<file path="src/rtl/uart_periph_pkg.sv">
// Shared definitions for the memory-mapped UART: register offsets, CON bit
// positions and the 2-bit FSM state encodings used by both serial engines.
package uart_periph_pkg;

  localparam logic [31:0] UART_TXD_OFF = 32'd0;
  localparam logic [31:0] UART_RXD_OFF = 32'd4;
  localparam logic [31:0] UART_CON_OFF = 32'd8;

  localparam int CON_TX_BUSY    = 0;
  localparam int CON_TX_FULL    = 1;
  localparam int CON_RX_VALID   = 2;
  localparam int CON_RX_OVERRUN = 3;
  localparam int CON_FRAME_ERR  = 4;
  localparam int CON_RX_IE      = 5;
  localparam int CON_TX_IE      = 6;

  localparam logic [1:0] TX_IDLE  = 2'd0;
  localparam logic [1:0] TX_START = 2'd1;
  localparam logic [1:0] TX_DATA  = 2'd2;
  localparam logic [1:0] TX_STOP  = 2'd3;

  localparam logic [1:0] RX_IDLE  = 2'd0;
  localparam logic [1:0] RX_START = 2'd1;
  localparam logic [1:0] RX_DATA  = 2'd2;
  localparam logic [1:0] RX_STOP  = 2'd3;

endpackage

</file>
<file path="src/rtl/uart_rx_core.sv">
// Receive engine: 2-flop synchroniser, start-bit qualification at mid-bit and
// an 8N1 deserialiser. byteDone/frameErr are single-cycle strobes.
module uart_rx_core
  import uart_periph_pkg::*;
#(
  parameter int DIV = 16
) (
  input  logic       clk,
  input  logic       reset,
  input  logic       rx,
  output logic       byteDone,
  output logic [7:0] rxByte,
  output logic       frameErr
);

  localparam int             CW       = $clog2(DIV);
  localparam logic [CW-1:0]  FULL_CNT = CW'(DIV - 1);
  localparam logic [CW-1:0]  HALF_CNT = CW'(DIV / 2 - 1);

  logic          rxMeta, rxS, rxPrev;
  logic [1:0]    state;
  logic [CW-1:0] divCnt;
  logic [2:0]    bitCnt;
  logic [7:0]    shiftReg;
  logic          stopSample;

  // Synchroniser resets to the idle line level so reset release is not seen as a start bit.
  always_ff @(posedge clk or posedge reset) begin
    if (reset) begin
      rxMeta <= 1'b1;
      rxS    <= 1'b1;
      rxPrev <= 1'b1;
    end else begin
      rxMeta <= rx;
      rxS    <= rxMeta;
      rxPrev <= rxS;
    end
  end

  // NOTE: sequential state uses non-blocking assignments so every flop samples pre-edge values.
  always_ff @(posedge clk or posedge reset) begin
    if (reset) begin
      state    <= RX_IDLE;
      divCnt   <= '0;
      bitCnt   <= '0;
      shiftReg <= '0;
    end else begin
      case (state)
        RX_IDLE: begin
          if (rxPrev && !rxS) begin
            state  <= RX_START;
            divCnt <= '0;
          end
        end
        RX_START: begin
          if (divCnt == HALF_CNT) begin
            divCnt <= '0;
            bitCnt <= '0;
            state  <= rxS ? RX_IDLE : RX_DATA;
          end else begin
            divCnt <= divCnt + CW'(1);
          end
        end
        RX_DATA: begin
          if (divCnt == FULL_CNT) begin
            divCnt   <= '0;
            shiftReg <= {rxS, shiftReg[7:1]};
            bitCnt   <= bitCnt + 3'd1;
            if (bitCnt == 3'd7) state <= RX_STOP;
          end else begin
            divCnt <= divCnt + CW'(1);
          end
        end
        default: begin
          if (divCnt == FULL_CNT) begin
            divCnt <= '0;
            state  <= RX_IDLE;
          end else begin
            divCnt <= divCnt + CW'(1);
          end
        end
      endcase
    end
  end

  assign stopSample = (state == RX_STOP) && (divCnt == FULL_CNT);
  assign byteDone   = stopSample && rxS;
  assign frameErr   = stopSample && !rxS;
  assign rxByte     = shiftReg;

endmodule

</file>
<file path="src/rtl/uart_periph.sv">
// Memory-mapped UART slave: TXD/RXD/CON register decode, TX holding register
// and serialiser, receive status bits and a registered level interrupt.
module uart_periph
  import uart_periph_pkg::*;
#(
  parameter int          CLK_FREQ  = 100_000_000,
  parameter int          BAUD      = 9600,
  parameter logic [31:0] BASE_ADDR = 32'h4000_0018
) (
  input  logic        clk,
  input  logic        reset,
  input  logic [31:0] addr,
  input  logic [31:0] WriteData,
  input  logic        MemRead,
  input  logic        MemWrite,
  output logic [31:0] ReadData,
  input  logic        rx,
  output logic        tx,
  output logic        irq
);

  localparam int             DIV      = CLK_FREQ / BAUD;
  localparam int             CW       = $clog2(DIV);
  localparam logic [CW-1:0]  FULL_CNT = CW'(DIV - 1);
  localparam logic [31:0]    TXD_ADDR = BASE_ADDR + UART_TXD_OFF;
  localparam logic [31:0]    RXD_ADDR = BASE_ADDR + UART_RXD_OFF;
  localparam logic [31:0]    CON_ADDR = BASE_ADDR + UART_CON_OFF;

  if (DIV < 4) begin : gBadDiv
    $error("uart_periph: CLK_FREQ/BAUD must be at least 4");
  end

  logic          selTxd, selRxd, selCon;
  logic          txdWrite, conWrite, rxdRead;
  logic [1:0]    txState;
  logic [CW-1:0] txDivCnt;
  logic [2:0]    txBitCnt;
  logic [7:0]    txShift, txHold;
  logic          txLine, txFull, txBusy, txDivEnd, txLoad;
  logic [7:0]    rxData, rxByte;
  logic          rxValid, rxOverrun, frameErr, rxIe, txIe;
  logic          byteDone, rxFrameErr;
  logic [31:0]   conWord;
  logic          unusedBits;

  assign selTxd   = addr[31:2] == TXD_ADDR[31:2];
  assign selRxd   = addr[31:2] == RXD_ADDR[31:2];
  assign selCon   = addr[31:2] == CON_ADDR[31:2];
  assign txdWrite = MemWrite && selTxd;
  assign conWrite = MemWrite && selCon;
  assign rxdRead  = MemRead && selRxd;
  assign unusedBits = ^{addr[1:0], WriteData[31:8]};

  assign txBusy   = txState != TX_IDLE;
  assign txDivEnd = txDivCnt == FULL_CNT;
  // The holding register moves to the shifter from idle or at the end of a stop bit.
  assign txLoad   = txFull && (txState == TX_IDLE || (txState == TX_STOP && txDivEnd));
  assign tx       = txLine;

  uart_rx_core #(.DIV(DIV)) uRxCore (
    .clk      (clk),
    .reset    (reset),
    .rx       (rx),
    .byteDone (byteDone),
    .rxByte   (rxByte),
    .frameErr (rxFrameErr)
  );

  always_ff @(posedge clk or posedge reset) begin
    if (reset) begin
      txState  <= TX_IDLE;
      txDivCnt <= '0;
      txBitCnt <= '0;
      txShift  <= '0;
      txLine   <= 1'b1;
    end else begin
      case (txState)
        TX_IDLE: begin
          if (txLoad) begin
            txState  <= TX_START;
            txShift  <= txHold;
            txDivCnt <= '0;
            txLine   <= 1'b0;
          end
        end
        TX_START: begin
          if (txDivEnd) begin
            txDivCnt <= '0;
            txBitCnt <= '0;
            txState  <= TX_DATA;
            txLine   <= txShift[0];
          end else begin
            txDivCnt <= txDivCnt + CW'(1);
          end
        end
        TX_DATA: begin
          if (txDivEnd) begin
            txDivCnt <= '0;
            txBitCnt <= txBitCnt + 3'd1;
            txShift  <= {1'b0, txShift[7:1]};
            if (txBitCnt == 3'd7) begin
              txState <= TX_STOP;
              txLine  <= 1'b1;
            end else begin
              txLine <= txShift[1];
            end
          end else begin
            txDivCnt <= txDivCnt + CW'(1);
          end
        end
        default: begin
          if (txDivEnd) begin
            txDivCnt <= '0;
            if (txLoad) begin
              txState <= TX_START;
              txShift <= txHold;
              txLine  <= 1'b0;
            end else begin
              txState <= TX_IDLE;
            end
          end else begin
            txDivCnt <= txDivCnt + CW'(1);
          end
        end
      endcase
    end
  end

  // NOTE: data registers are reset too because their readback value after reset is defined as 0.
  always_ff @(posedge clk or posedge reset) begin
    if (reset) begin
      txHold    <= '0;
      txFull    <= 1'b0;
      rxData    <= '0;
      rxValid   <= 1'b0;
      rxOverrun <= 1'b0;
      frameErr  <= 1'b0;
      rxIe      <= 1'b0;
      txIe      <= 1'b0;
      irq       <= 1'b0;
    end else begin
      if (txdWrite && !txFull) begin
        txHold <= WriteData[7:0];
        txFull <= 1'b1;
      end else if (txLoad) begin
        txFull <= 1'b0;
      end

      if (byteDone) begin
        rxData  <= rxByte;
        rxValid <= 1'b1;
      end else if (rxdRead) begin
        rxValid <= 1'b0;
      end

      // Setting a sticky flag wins over a simultaneous write-1-to-clear.
      if (byteDone && rxValid && !rxdRead) rxOverrun <= 1'b1;
      else if (conWrite && WriteData[CON_RX_OVERRUN]) rxOverrun <= 1'b0;

      if (rxFrameErr) frameErr <= 1'b1;
      else if (conWrite && WriteData[CON_FRAME_ERR]) frameErr <= 1'b0;

      if (conWrite) begin
        rxIe <= WriteData[CON_RX_IE];
        txIe <= WriteData[CON_TX_IE];
      end

      irq <= (rxIe && rxValid) || (txIe && !txFull && !txBusy);
    end
  end

  assign conWord = {25'd0, txIe, rxIe, frameErr, rxOverrun, rxValid, txFull, txBusy};

  // NOTE: the default assignment first keeps this combinational block from inferring a latch.
  always_comb begin
    ReadData = '0;
    if (MemRead) begin
      if (selTxd)      ReadData = {24'd0, txHold};
      else if (selRxd) ReadData = {24'd0, rxData};
      else if (selCon) ReadData = conWord;
    end
  end

endmodule

</file>
<file path="config.mk">
export PLATFORM = ihp-sg13g2
export DESIGN_NAME = uart_periph
export DESIGN_NICKNAME = d
export VERILOG_FILES = /design/src/rtl/uart_periph_pkg.sv /design/src/rtl/uart_rx_core.sv /design/src/rtl/uart_periph.sv
export SDC_FILE = /design/constraint.sdc
export NUM_CORES = 1
export LEC_CHECK = 0
export BUFFER_PORTS_ARGS = -buffer_cell sg13g2_buf_2
export CAP_MARGIN = 20
export CORE_ASPECT_RATIO = 0.9
export CORE_MARGIN = 20
export CORE_UTILIZATION = 50
export CTS_CLUSTER_DIAMETER = 120
export DETAILED_ROUTE_END_ITERATION = 10
export GPL_ROUTABILITY_DRIVEN = 0
export PLACE_DENSITY = 0.75
export SYNTH_ARGS = -nofsm -noshare
export SYNTH_HDL_FRONTEND = slang
export SYNTH_HIERARCHICAL = 1
export SYNTH_SLANG_ARGS = --single-unit
</file>
<file path="constraint.sdc">
create_clock -name clk -period 2.1 [get_ports clk]
set_input_delay 0.315 -clock clk [delete_from_list [all_inputs] [get_ports clk]]
set_output_delay 0.315 -clock clk [all_outputs]
set_load 0.005 [all_outputs]
</file>
<file path="ihp-sg13g2_excerpts/config.mk">
# Excerpt of ihp-sg13g2/config.mk
# The design's config.mk overrides what is set with ?=.
export DONT_USE_CELLS += \
sg13g2_lgcp_1 \
sg13g2_sighold \
sg13g2_slgcp_1 \
sg13g2_dfrbp_2
export IO_PLACER_V ?= Metal2
export IO_PLACER_H ?= Metal3
export MIN_ROUTING_LAYER    ?= Metal2
export MAX_ROUTING_LAYER    ?= Metal5
</file>
<file path="ihp-sg13g2_excerpts/tech.lef">
# Excerpt of ihp-sg13g2/lef/sg13g2_tech.lef
LAYER Metal2
  TYPE ROUTING ;
  DIRECTION VERTICAL ;
  PITCH 0.48 ;
  WIDTH 0.20 ;
END Metal2
LAYER Metal3
  TYPE ROUTING ;
  DIRECTION HORIZONTAL ;
  PITCH 0.42 ;
  WIDTH 0.20 ;
END Metal3
LAYER Metal4
  TYPE ROUTING ;
  DIRECTION VERTICAL ;
  PITCH 0.48 ;
  WIDTH 0.20 ;
END Metal4
LAYER Metal5
  TYPE ROUTING ;
  DIRECTION HORIZONTAL ;
  PITCH 0.42 ;
  WIDTH 0.20 ;
END Metal5
# Excerpt of ihp-sg13g2/lef/sg13g2_stdcell.lef
SITE CoreSite
  CLASS CORE ;
  SIZE 0.48 BY 3.78 ;
END CoreSite
</file>
<file path="ihp-sg13g2_excerpts/setRC.tcl">
# Excerpt of ihp-sg13g2/setRC.tcl
# Resistance in kohm and capacitance in pF, per um of wire. Final timing uses extracted values instead.
set_layer_rc -layer Metal2 -resistance 2.53519E-03 -capacitance 1.69121E-04
set_layer_rc -layer Metal3 -resistance 1.54329E-03 -capacitance 1.82832E-04
set_layer_rc -layer Metal4 -resistance 6.31424E-04 -capacitance 1.66454E-04
set_layer_rc -layer Metal5 -resistance 6.84051E-04 -capacitance 8.57431E-05
set_wire_rc -signal -resistance 2.07259E-03 -capacitance 1.73072E-04
set_wire_rc -clock -resistance 2.48603E-03 -capacitance 1.44812E-04
</file>
<file path="ihp-sg13g2_excerpts/cells.lib">
/* Parts of the Liberty data used for synthesis and timing (excerpt, values as in the source). It
   holds, for a selection of cell families, the type with the most total area after synthesis (run
   1). Some cells of the worst setup path after synthesis (run 1) are included. Delay tables are
   given for some arcs of that path. Of an arc's conditions, only those that set its delay on the
   path are kept. The other tables are samples, cut to their first index points. Everything else is
   left out. */
/* ihp-sg13g2/lib/sg13g2_stdcell_typ_1p20V_25C.lib */
library (sg13g2_stdcell_typ_1p20V_25C) {
  delay_model : table_lookup;
  capacitive_load_unit (1,pf);
  leakage_power_unit : "1pW";
  time_unit : "1ns";
  voltage_unit : "1V";
  nom_temperature : 25;
  nom_voltage : 1.2;
  operating_conditions (sg13g2_stdcell_typ_1p20V_25C) {
    process : 1;
    temperature : 25;
    voltage : 1.2;
  }
  power_lut_template (POWER_7x7ds1) {
    variable_1 : input_transition_time;
    variable_2 : total_output_net_capacitance;
  }
  lu_table_template (TIMING_DELAY_7x7ds1) {
    variable_1 : input_net_transition;
    variable_2 : total_output_net_capacitance;
  }
  power_lut_template (passive_POWER_7x1ds1) {
    variable_1 : input_transition_time;
  }
  cell (sg13g2_and3_1) {
    area : 12.7008;
    pin (X) {
      direction : "output";
      function : "(A*B*C)";
      timing () {
        related_pin : "B";
        timing_sense : positive_unate;
        timing_type : combinational;
        cell_rise (TIMING_DELAY_7x7ds1) {
          index_1 ("0.0186, 0.0966, 0.174, 0.3294, 0.6408, 1.263, 2.5074");
          index_2 ("0.001, 0.0234, 0.039, 0.0648, 0.108, 0.18, 0.3");
          values ( \
            "0.0991048, 0.174572, 0.218677, 0.290269, 0.409874, 0.608918, 0.940411", \
            "0.129781, 0.205969, 0.250111, 0.321909, 0.441341, 0.640349, 0.971786", \
            "0.152556, 0.230409, 0.27465, 0.346648, 0.466386, 0.665333, 0.997062", \
            "0.186527, 0.267492, 0.311633, 0.383739, 0.503387, 0.701837, 1.03332", \
            "0.234867, 0.322889, 0.367178, 0.438386, 0.558913, 0.758174, 1.09012", \
            "0.300565, 0.402416, 0.448567, 0.520572, 0.640538, 0.838875, 1.17102", \
            "0.391261, 0.51569, 0.567002, 0.641074, 0.761564, 0.960369, 1.2917" \
          );
        }
      }
    }
    pin (A) {
      direction : "input";
      capacitance : 0.00253572;
    }
    pin (B) {
      direction : "input";
      capacitance : 0.00251441;
    }
    pin (C) {
      direction : "input";
      capacitance : 0.00252248;
    }
  }
  cell (sg13g2_dfrbpq_1) {
    area : 48.9888;
    cell_leakage_power : 510.516;
    pin (Q) {
      direction : "output";
      function : "IQ";
    }
    pin (CLK) {
      direction : "input";
      capacitance : 0.00276968;
      internal_power () {
        rise_power (passive_POWER_7x1ds1) {
          index_1 ("0.0186, 0.0966, 0.174");
          values ( \
            "0.0110468, 0.0106605, 0.0106869" \
          );
        }
      }
    }
    pin (D) {
      direction : "input";
      capacitance : 0.00141962;
    }
    pin (RESET_B) {
      direction : "input";
      capacitance : 0.00508666;
    }
    ff (IQ,IQN) {
      clear : "RESET_B'";
      clocked_on : "CLK";
      next_state : "D";
    }
  }
  cell (sg13g2_mux2_1) {
    area : 18.144;
    cell_leakage_power : 246.339;
    pin (X) {
      direction : "output";
      function : "(!S*A0)+(S*A1)";
      timing () {
        related_pin : "S";
        timing_sense : negative_unate;
        timing_type : combinational;
        when : "(A0 * !A1)";
        cell_fall (TIMING_DELAY_7x7ds1) {
          index_1 ("0.0186, 0.0966, 0.174, 0.3294, 0.6408, 1.263, 2.5074");
          index_2 ("0.001, 0.0234, 0.039, 0.0648, 0.108, 0.18, 0.3");
          values ( \
            "0.138607, 0.204684, 0.240811, 0.299048, 0.395457, 0.555442, 0.821987", \
            "0.171992, 0.237997, 0.274246, 0.332492, 0.428918, 0.58914, 0.855724", \
            "0.193266, 0.259153, 0.295551, 0.353757, 0.450214, 0.610351, 0.876965", \
            "0.223782, 0.289763, 0.326061, 0.384371, 0.480781, 0.640974, 0.90745", \
            "0.268417, 0.334422, 0.370815, 0.429111, 0.525507, 0.685743, 0.952196", \
            "0.330238, 0.396961, 0.433315, 0.491585, 0.588106, 0.748273, 1.01484", \
            "0.412935, 0.481315, 0.517845, 0.576458, 0.672935, 0.833431, 1.0999" \
          );
        }
      }
      internal_power () {
        related_pin : "S";
        rise_power (POWER_7x7ds1) {
          index_1 ("0.0186, 0.0966");
          index_2 ("0.001, 0.0234");
          values ( \
            "0.00907677, 0.00945737", \
            "0.00898543, 0.00934673" \
          );
        }
      }
    }
    pin (A0) {
      direction : "input";
      capacitance : 0.00278055;
    }
    pin (A1) {
      direction : "input";
      capacitance : 0.00288461;
    }
    pin (S) {
      direction : "input";
      capacitance : 0.00505031;
    }
  }
  cell (sg13g2_nor2b_1) {
    area : 9.072;
    pin (Y) {
      direction : "output";
      function : "!(A+!B_N)";
      timing () {
        related_pin : "B_N";
        timing_sense : positive_unate;
        timing_type : combinational;
        cell_rise (TIMING_DELAY_7x7ds1) {
          index_1 ("0.0186, 0.0966, 0.174, 0.3294, 0.6408, 1.263, 2.5074");
          index_2 ("0.001, 0.0234, 0.039, 0.0648, 0.108, 0.18, 0.3");
          values ( \
            "0.0718906, 0.203199, 0.292994, 0.441362, 0.689935, 1.10338, 1.79305", \
            "0.105429, 0.236985, 0.327056, 0.475574, 0.724119, 1.13847, 1.82787", \
            "0.126989, 0.258726, 0.348764, 0.49739, 0.746092, 1.15988, 1.85035", \
            "0.15766, 0.290193, 0.380441, 0.529099, 0.777586, 1.19165, 1.88131", \
            "0.199678, 0.335331, 0.425212, 0.574097, 0.822785, 1.23694, 1.92687", \
            "0.257633, 0.399417, 0.489182, 0.638048, 0.887326, 1.3009, 1.99071", \
            "0.33249, 0.488753, 0.578974, 0.728364, 0.977157, 1.39116, 2.08124" \
          );
        }
      }
    }
    pin (A) {
      direction : "input";
      capacitance : 0.00292348;
    }
    pin (B_N) {
      direction : "input";
      capacitance : 0.00226593;
    }
  }
  cell (sg13g2_o21ai_1) {
    area : 9.072;
    cell_leakage_power : 126.64;
    pin (Y) {
      direction : "output";
      function : "!((A1+A2)*B1)";
    }
    pin (A1) {
      direction : "input";
      capacitance : 0.00337155;
    }
    pin (A2) {
      direction : "input";
      capacitance : 0.0033406;
    }
    pin (B1) {
      direction : "input";
      capacitance : 0.00320963;
    }
  }
}
</file>
## Use of the excerpt's cells after synthesis (run 1)

Cells by type:

| cell type | number | total area (um^2) |
|---|---|---|
| dfrbpq_1 | 81 | 3968.1 |
| mux2_1 | 36 | 653.2 |
| o21ai_1 | 59 | 535.2 |
| nor2b_1 | 16 | 145.2 |
| and3_1 | 2 | 25.4 |
| types not in the excerpt (29) | 313 | 2966.0 |
| total | 507 | 8293.1 |

## Cell delays on the worst setup path before layout (run 1)

Ideal clock, no wire load.

- Path kind: reg-to-reg
- Launch clock arrival: 0.0000 ns

Arcs:

| cell type | pins | edges | input transition (ns) | fanout | load (pF) | cell delay (ns) | output arrival (ns) |
|---|---|---|---|---|---|---|---|
| dfrbpq_1 | CLK->Q | rise->rise | 0.0000 | 7 | 0.0217 | 0.2075 | 0.2075 |
| nand4_1 | B->Y | rise->fall | 0.0966 | 5 | 0.0179 | 0.2357 | 0.4432 |
| nor4_2 | C->Y | fall->rise | 0.2305 | 6 | 0.0194 | 0.2580 | 0.7012 |
| and3_1 | B->X | rise->rise | 0.2379 | 3 | 0.0079 | 0.1908 | 0.8921 |
| nor2b_1 | B_N->Y | rise->rise | 0.0549 | 1 | 0.0023 | 0.0951 | 0.9871 |
| buf_1 | A->X | rise->rise | 0.0454 | 9 | 0.0437 | 0.1836 | 1.1708 |
| mux2_1 | S->X | rise->fall | 0.1856 | 1 | 0.0014 | 0.1968 | 1.3676 |

- Arrival: 1.3676 ns
- Required time: 1.9782 ns
- Setup slack: 0.6106 ns

==> results of run 1 <==
==> final timing paths <==
check                                  from              to  slack, ns  depth (start not counted)
setup / recovery                   addr[26]     ReadData[2]       0.35                          7
hold / removal                           rx  uRxCore/rxMeta       0.08                          2
setup reg to reg           uRxCore/state[1]       rxData[0]       0.53                          6
hold reg to reg              uRxCore/rxMeta     uRxCore/rxS       0.20                          0
max in group asynchronous             reset       txHold[1]       1.31                          4
min in group asynchronous             reset     uRxCore/rxS       0.26                          2
==> registers in the layout (all words and copies together) (netlist names) <==
register,count
txShift,8
irq,1
txFull,1
txHold,8
txBitCnt,3
rxOverrun,1
uRxCore/state,2
tx,1
rxValid,1
uRxCore/rxByte,8
txState,2
uRxCore/rxS,1
uRxCore/rxMeta,1
uRxCore/rxPrev,1
txIe,1
rxIe,1
uRxCore/bitCnt,3
uRxCore/divCnt,14
frameErr,1
txDivCnt,14
rxData,8
==> final cells by class <==
type	instances	area (um^2)
clock inverters	15	81.6
inverters	31	169
repair buffers	90	748
clock buffers	17	392
flip-flops and latches	81	3970
multi-input cells	350	3800
tie cells	24	174
fillers	806	6530
==> metal layers <==
metal	part of all wire [%]	GRT usage (%)	vias to the layer above
Metal1	-	-	2005
Metal2	54	20.1	1795
Metal3	43	11.8	86
Metal4	2.8	0.112	2
Metal5	0.11	0	-
==> where the power goes <==
part | internal (mW) | switching (mW)
combinational | 0.0702 | 0.0794
sequential | 2.15 | 0.0521
clock | 0.596 | 0.428
==> cell families after synthesis <==
kind of cell,Yosys count
and+or+nand+nor,198
AOI/OAI and AO/OA,107
DFF,81
buffers and inverters,75
muxes,37
xor gates and xnor gates,8
other,1
==> layout by cell type (no fill, tap or decap), drive strengths merged, types with 9 or more instances in the layout <==
| cell | count |
|---|---|
| a21oi | 20 |
| a22oi | 14 |
| and2 | 9 |
| buf | 107 |
| dfrbpq | 81 |
| inv | 46 |
| mux2 | 36 |
| nand2 | 25 |
| nand2b | 13 |
| nand3 | 25 |
| nand4 | 16 |
| nor2 | 42 |
| nor2b | 16 |
| nor4 | 17 |
| o21ai | 59 |
| tielo | 24 |
==> metrics by stage <==
| step | utilization [%] | area [um^2] | worst slack, ns | cells |
|---|---|---|---|---|
| after floorplan | - | 8460 | 0.611 | 530 |
| after global placement | 55.9 | 8860 | 0.384 | 576 |
| after detailed placement | 55.9 | 8860 | 0.347 | 576 |
| after CTS | 58.8 | 9330 | 0.342 | 608 |
| after global routing | 58.8 | 9330 | 0.236 | 608 |
| final | 58.8 | 9330 | 0.346 | 608 |
==> results.cfg, run 1 <==
[synthesis]
synth_seq_cells = 81
postSynthCellCount = 507
yosys.area_share.simple_pct = 23.3
yosys-mux-area-fraction_pct = 8.34
ys_seq_area_share_pct = 47.8
synth_top_area_share_pct = 47.8
yosys_warnings = 4
synth_ff_type = dfrbpq_1
synth.distinct_cells = 34
synth_comb_area_leader = simple AND/OR/NAND/NOR gates
synth_xor_area_share_pct = 1.40
synth_top_area_cell = dfrbpq_1
synth.most_common_cell = dfrbpq_1
synth.top_cells.by_area = dfrbpq_1, mux2_1, o21ai_1
synthesis.area_um2 = 8290
yosys-top-cells-count = dfrbpq_1, o21ai_1, nor2_1
synth_compound_area_share_pct = 12.8
syn_avg_cell_area_um2 = 16.4

[worst_setup_path]
crit_arrival_ns = 1.44
crit_required_ns = 1.78
slowest_delay_ns = 0.29
slowest_stage = nand4_1
start_kind = primary input
cp_top_family = simple AND/OR/NAND/NOR gates
path_class = in -> out
critPathBufInv = 3
worstPathMaxFanout = 6
endpoint_kind = output port
crit_top_cell = buf_2
crit_chain = buf_2 > nor4_2 > and4_1 > nand4_1 > buf_1 > nor2_1 > buf_2

[power]
power_mw = 3.38
p_leak_nw = 461
p_per_area_nw_per_um2 = 362
ir_worst_vdd_v = 0.00221

[die]
num_rows = 31
tapCellCount = 0
ios = 103
chipHeight_um = 162
initial_core_util_pct = 52.3
die_w_um = 176
dieArea_um2 = 28500
core_um2 = 15900

[detailed_routing]
wl_metal2_um = 8550
vias_per_cell = 6.39
drtPass1Iterations = 4
drtIter0Drc = 221
route.metal3.wl_um = 6800
wl_per_cell_um = 26.0
drt-total-wl_um = 15800
ant_nets = 0
wl_metal4_um = 443
route.vias.total = 3888
drc = 0

[sta]
finalHoldViolCount = 0
tightest_slew_ns = 0.433
period_minus_slack_ns = 1.75
slew_viol_final = 0
fin_skew_ns = 0.00954
drv_fanout = 1
finalCritPeriodShare_pct = 83.5
fin_setup_tns_ns = 0
worst_hold_slack_ns = 0.0755
slew_headroom_pct = 82.7
fmax_mhz = 570
finalSetupViolCount = 0
rsz0062_at_grt = no

[clocking]
clk_pin_slew_worst_paths_ns = 0.04
post_cts_resized = 0
cts_setup_buffers = 0
cts.sinks = 81
clock_latency_ns = 0.34
clock_path_buffers = 2
numCtsBuffers = 17
cts_max_level = 4
cts_tree = built
holdBufCountCts = 0
clockRootBuffer = buf_4

[placement]
hpwlAfterDp_um = 12300
io_buffers = 52

[cells_and_area]
n_antenna_cell = 0
layout-drive-gt1-share_pct = 13.3
nets = 664
area_delta_synth_final_pct = 12.5

[status]
status = complete, but fails checks
violations = max-fanout violations

[global_route]
grt_pass1_wl_um = 25300
antenna_found_initial = 0
grt_max_degree = 17
global_route.overflow_total = 0
grtUsageTotal_pct = 7.73
grt_pass1_vias = 3875

[hold_path]
hold_path.class = in -> reg

[flow_run]
cap_violations = 0
Power figures use the tool's default switching activity.
==> inputs of run 2 (changes only) <==
Settings changed: PLACE_DENSITY 0.75 to 0.78.
Clock period 2.1 ns to 1.4 ns, I/O delays scaled along.
==> run 2 against run 1 <==
Effect of this change: combinational power rose by 120%; power rose by 51%; core utilization rose by 2.8 points; critical endpoint is now txShift[6]; the flow still finishes with violations (max-fanout violations); hold slack got worse by 0.0078 ns; wire length rose by 3.1%; critical path type is now reg -> reg; cell count rose by 6.6%; worst setup slack got worse by 0.30 ns; clock skew fell by 0.0046 ns.
==> results.cfg, run 2 (synthesis gave the netlist of run 1 again) <==
[status]
status = complete, but fails checks
violations = max-fanout violations

[detailed_routing]
wl_per_cell_um = 25.2
drtIter0Drc = 230
vias_per_cell = 6.29
drc = 0
ant_nets = 0
drtPass1Iterations = 4
route.vias.total = 4076
drt-total-wl_um = 16300

[sta]
slew_headroom_pct = 86.2
worst_hold_slack_ns = 0.0677
period_minus_slack_ns = 1.35
fin_skew_ns = 0.00495
finalCritPeriodShare_pct = 96.4
drv_fanout = 1
finalHoldViolCount = 0
fin_setup_tns_ns = 0
finalSetupViolCount = 0
fmax_mhz = 741
tightest_slew_ns = 0.345
slew_viol_final = 0

[global_route]
grt_pass1_wl_um = 26200
antenna_found_initial = 0
busiest_layer = Metal2
grt_pass1_vias = 4032
grt_max_degree = 17
grtUsageTotal_pct = 7.93
use_metal2_pct = 20.7
metal3_usage_pct = 12.0
global_route.overflow_total = 0
use_metal4_pct = 0.0321

[cells_and_area]
final_common_cell = dfrbpq_1
ff_latch_area_um2 = 3970
final_util_pct = 61.6
reg.largest.list = txDivCnt x14, uRxCore/divCnt x14
nets = 704
finalInstanceArea_um2 = 9780
n_antenna_cell = 0
layout-drive-gt1-share_pct = 15.9
multiInputGateArea_um2 = 3840
fillers = 816
final_cell_mix = dfrbpq_1, buf_1, o21ai_1
area_delta_synth_final_pct = 17.9

[worst_setup_path]
ff2ff_path_depth = 7
crit_required_ns = 1.58
path_class = reg -> reg
crit_arrival_ns = 1.53
worstReg2RegEnd = txShift[6]
worstPathMaxFanout = 7
cp-startpoint = txDivCnt[2]
r2r_start = txDivCnt[2]
endpoint_kind = register
r2r_setup_slack_ns = 0.05
start_kind = register

[clocking]
cts.sinks = 81
cts_tree = built
numCtsBuffers = 17
clock_latency_ns = 0.33
clock_path_buffers = 2
clockRootBuffer = buf_4
cts_max_level = 4
clk_pin_slew_worst_paths_ns = 0.03

[placement]
hpwlAfterDp_um = 12700
io_buffers = 52
dpl-instance-area_um2 = 9140

[power]
p_per_area_nw_per_um2 = 522
p_leak_nw = 434
ir_worst_vdd_v = 0.00491

[die]
initial_core_util_pct = 52.3
ios = 103
num_rows = 31
chipHeight_um = 162
dieArea_um2 = 28500
die_w_um = 176
tapCellCount = 0
core_um2 = 15900

[flow_run]
cap_violations = 0

[hold_path]
hold_path.class = in -> reg
holdCritStartpoint = WriteData[2]
hold_depth = 2
hold_path_end = txHold[2]
## run 2: changes by cell type in the layout (fill, tap and decap cells not counted), moves of 2 or more
| cell | previous run | this run |
|---|---|---|
| buf_1 | 38 | 65 |
| buf_2 | 52 | 57 |
| buf_8 | 16 | 21 |
| nor2_1 | 41 | 38 |
| nor2_2 | 1 | 4 |
| buf_4 | 1 | 3 |
| nor3_1 | 8 | 6 |
| nor3_2 | 0 | 2 |
## run 2: worst max path at each step
stage                   endpoint  cells after the start
6_report              txShift[6]                      7
5_1_grt        uRxCore/bitCnt[2]                      7
4_1_cts               txShift[7]                      6
3_5_place_dp         ReadData[3]                      7
3_3_place_gp           txHold[2]                      7
2_1_floorplan          rxData[7]                      6
## run 2: repair_timing
item | 4_1_cts | 5_1_grt
cloned | 0 | 0
setup buffers | 1 | 12
gates resized for setup | 1 | 10
hold buffers | 1 | 0
endpoints found under the hold margin | 1 | 0
pin swaps | 2 | 3
setup endpoints to repair | 8 | 36
## run 2: layer usage
metal   vias up  part of all wire [%]  routed length [um]
Metal1     2089                     -                   -
Metal2     1872                    54                8780
Metal3      115                    43                6980
Metal4        0                   3.4                 548
Metal5        -                     0                   0
## run 2: power by group
part | switching [mW] | internal (mW)
clock network | 0.634 | 0.893
registers | 0.0254 | 3.23
logic | 0.191 | 0.134
total | 0.850 | 4.26
## run 2: area by class of cell
type | instances | area share (%)
repair buffers | 130 | 11.8
inverters | 31 | 1.73
clock buffers | 17 | 4.01
multi-input cells | 350 | 39.3
flip-flops and latches | 81 | 40.6
tie cells | 24 | 1.78
clock inverters | 15 | 0.835
## run 2: worst max-delay path: stages (launching register included)
cell and delay (ns):
dfrbpq_1 0.23, nand4_1 0.15, buf_4 0.12, nor4_2 0.14
and2_2 0.18, buf_1 0.10, mux2_1 0.16, a221oi_1 0.13
## run 2: per-stage QoR
stage	setup WS (ns)	total power, mW	cells
2_1_floorplan	0.00577	3.48	530
3_3_place_gp	0.0140	3.59	602
3_5_place_dp	-0.0251	3.60	602
4_1_cts	0.00717	5.13	636
5_1_grt	-0.0496	5.27	648
6_report	0.0504	5.11	648
==> inputs of run 3 (changes only) <==
Settings changed: CORE_MARGIN 20 to 24, CTS_BUF_LIST from default to sg13g2_buf_4 sg13g2_buf_8.
==> run 3 against run 2 <==
Effect of this change: the run still ends with max-fanout violations unresolved; maximum frequency up 0.50%; critical path depth up 1; largest power group unchanged; final area fell by 1.2%; clock power is essentially flat; critical path type unchanged; sequential cell count did not move; clock-buffer cell count unchanged; hold slack lost 0.0032 ns; highest routed layer unchanged; cell count shrank 1.9%.
==> results.cfg, run 3 (synthesis gave the netlist of run 1 again) <==
[die]
dieArea_um2 = 31300
ios = 103
tapCellCount = 0
initial_core_util_pct = 52.3
num_rows = 31
die_w_um = 184
chipHeight_um = 170
core_um2 = 15900

[detailed_routing]
route.vias.total = 4066
wl_per_cell_um = 26.9
drc = 0
drt-total-wl_um = 17100
drtPass1Iterations = 4
ant_nets = 0
vias_per_cell = 6.39
drtIter0Drc = 201

[power]
p_per_area_nw_per_um2 = 529
switching_power_mw = 0.856
p_seq_share_pct = 64.0
swShare_pct = 16.7
comb_power_share_pct = 6.1
pwr-share-clk_pct = 29.9
power_mw = 5.11
intPower_mw = 4.25
p_leak_nw = 447
ir_worst_vdd_v = 0.00519

[clocking]
clock_path_buffers = 2
clock_latency_ns = 0.34
cts_max_level = 4
clockRootBuffer = buf_4
cts.sinks = 81
cts_tree = built
clk_pin_slew_worst_paths_ns = 0.03
numCtsBuffers = 17

[placement]
io_buffers = 52
hpwlAfterDp_um = 13300
dp_cells = 597

[worst_setup_path]
crit_required_ns = 1.62
slowest_delay_ns = 0.22
path_class = reg -> reg
crit_end = txDivCnt[9]
crit_top_cell = buf_1
crit_arrival_ns = 1.56
ff2ff_path_depth = 8
r2r_start = txDivCnt[1]
crit_chain = nand4_1 > buf_1 > buf_1 > nor3_1 > buf_1 > a21oi_1 > o21ai_1 > o21ai_1
start_kind = register
cp-startpoint = txDivCnt[1]
slowest_stage = dfrbpq_1
worstReg2RegEnd = txDivCnt[9]
r2r_setup_slack_ns = 0.06
worstPathMaxFanout = 6
endpoint_kind = register

[global_route]
antenna_found_initial = 0
grt_max_degree = 17
grt_pass1_vias = 4030
global_route.overflow_total = 0
grt_pass1_wl_um = 26800
grtUsageTotal_pct = 7.46

[sta]
drv_fanout = 1
slew_headroom_pct = 86.0
finalSetupViolCount = 0
finalHoldViolCount = 0
fmax_mhz = 745
finalCritPeriodShare_pct = 95.9
fin_skew_ns = 0.00603
worst_hold_slack_ns = 0.0646
tightest_slew_ns = 0.351
rsz0062_at_grt = yes
period_minus_slack_ns = 1.34
slew_viol_final = 0

[status]
violations = max-fanout violations
status = complete, but fails checks

[hold_path]
hold_path.class = in -> reg

[cells_and_area]
reg.largest.list = txDivCnt x14, uRxCore/divCnt x14
fillers = 785
final_cell_mix = dfrbpq_1, o21ai_1, buf_2
final_cells = 636
area_delta_synth_final_pct = 16.5
final_common_cell = dfrbpq_1
nets = 692
multiInputGateArea_um2 = 3850
n_antenna_cell = 0
layout-drive-gt1-share_pct = 16.2
ff_latch_area_um2 = 3970

[flow_run]
cap_violations = 0
==> run 3: cell types whose count changed in the layout (fill, tap and decap cells not counted), moves of 2 or more <==
| cell | previous run | this run |
|---|---|---|
| nor4_2 | 10 | 12 |
| nor2_2 | 4 | 2 |
| nor4_1 | 7 | 5 |
| nor2_1 | 38 | 40 |
| buf_8 | 21 | 18 |
| buf_1 | 65 | 54 |
==> run 3: power groups by stage <==
stage	combinational [mW]	clock, mW	sequential (mW)
6_report	0.313	1.53	3.27
5_1_grt	0.351	1.64	3.27
4_1_cts	0.300	1.55	3.27
3_5_place_dp	0.296	0	3.30
3_3_place_gp	0.281	0	3.30
2_1_floorplan	0.154	0	3.32
==> run 3: area by class of cell <==
class / instances / share of cell area (%)
clock buffers: 17 / 4.05
clock inverters: 15 / 0.845
inverters: 31 / 1.75
multi-input cells: 350 / 39.9
flip-flops and latches: 81 / 41.1
tie cells: 24 / 1.80
repair buffers: 118 / 10.6
==> run 3: through the flow <==
stage / TNS [ns] / worst slack (ns) / cell area (um^2) / util (%)
after floorplan: 0 / 0.00577 / 8460 / -
after global placement: 0 / 0.0169 / 9060 / 57.1
after detailed placement: -0.147 / -0.0224 / 9060 / 57.1
after CTS: 0 / 0.0159 / 9560 / 60.3
after global routing: -0.107 / -0.0329 / 9670 / 60.9
final: 0 / 0.0571 / 9670 / 60.9
==> run 3: how the worst min path moves through the flow <==
| stage | startpoint | end | slack [ns] | cells after the start |
|---|---|---|---|---|
| 3_3_place_gp | uRxCore/rxMeta | uRxCore/rxS | 0.19 | 0 |
| 2_1_floorplan | uRxCore/rxMeta | uRxCore/rxS | 0.18 | 0 |
| 5_1_grt | WriteData[2] | txHold[2] | 0.04 | 2 |
| 6_report | WriteData[2] | txHold[2] | 0.06 | 2 |
| 4_1_cts | WriteData[2] | txHold[2] | 0.05 | 2 |
| 3_5_place_dp | uRxCore/rxMeta | uRxCore/rxS | 0.19 | 0 |
==> run 3: what timing repair did <==
action / in CTS / in global routing
hold buffers: 1 / 0
endpoints found under the hold margin: 1 / 0
gates cloned: 0 / 0
setup buffers: 1 / 5
resized for setup: 2 / 14
pin swaps: 1 / 6
endpoints found under the setup margin: 2 / 45
==> run 3: critical path, delay by kind of cell (launching register included) <==
family                 cells  cell delay, ns
DFF                        1            0.22
AOI/OAI and AO/OA          3            0.24
buffers and inverters      3            0.38
and+or+nand+nor            2            0.39
==> run 3: per-layer routing <==
| layer | wire (um) | track usage, % | up-vias |
|---|---|---|---|
| Metal3 | 7090 | 11.0 | 112 |
| Metal4 | 544 | 0.145 | 0 |
| Metal2 | 9450 | 19.7 | 1880 |
| Metal5 | 0 | 0 | - |
| Metal1 | - | - | 2074 |
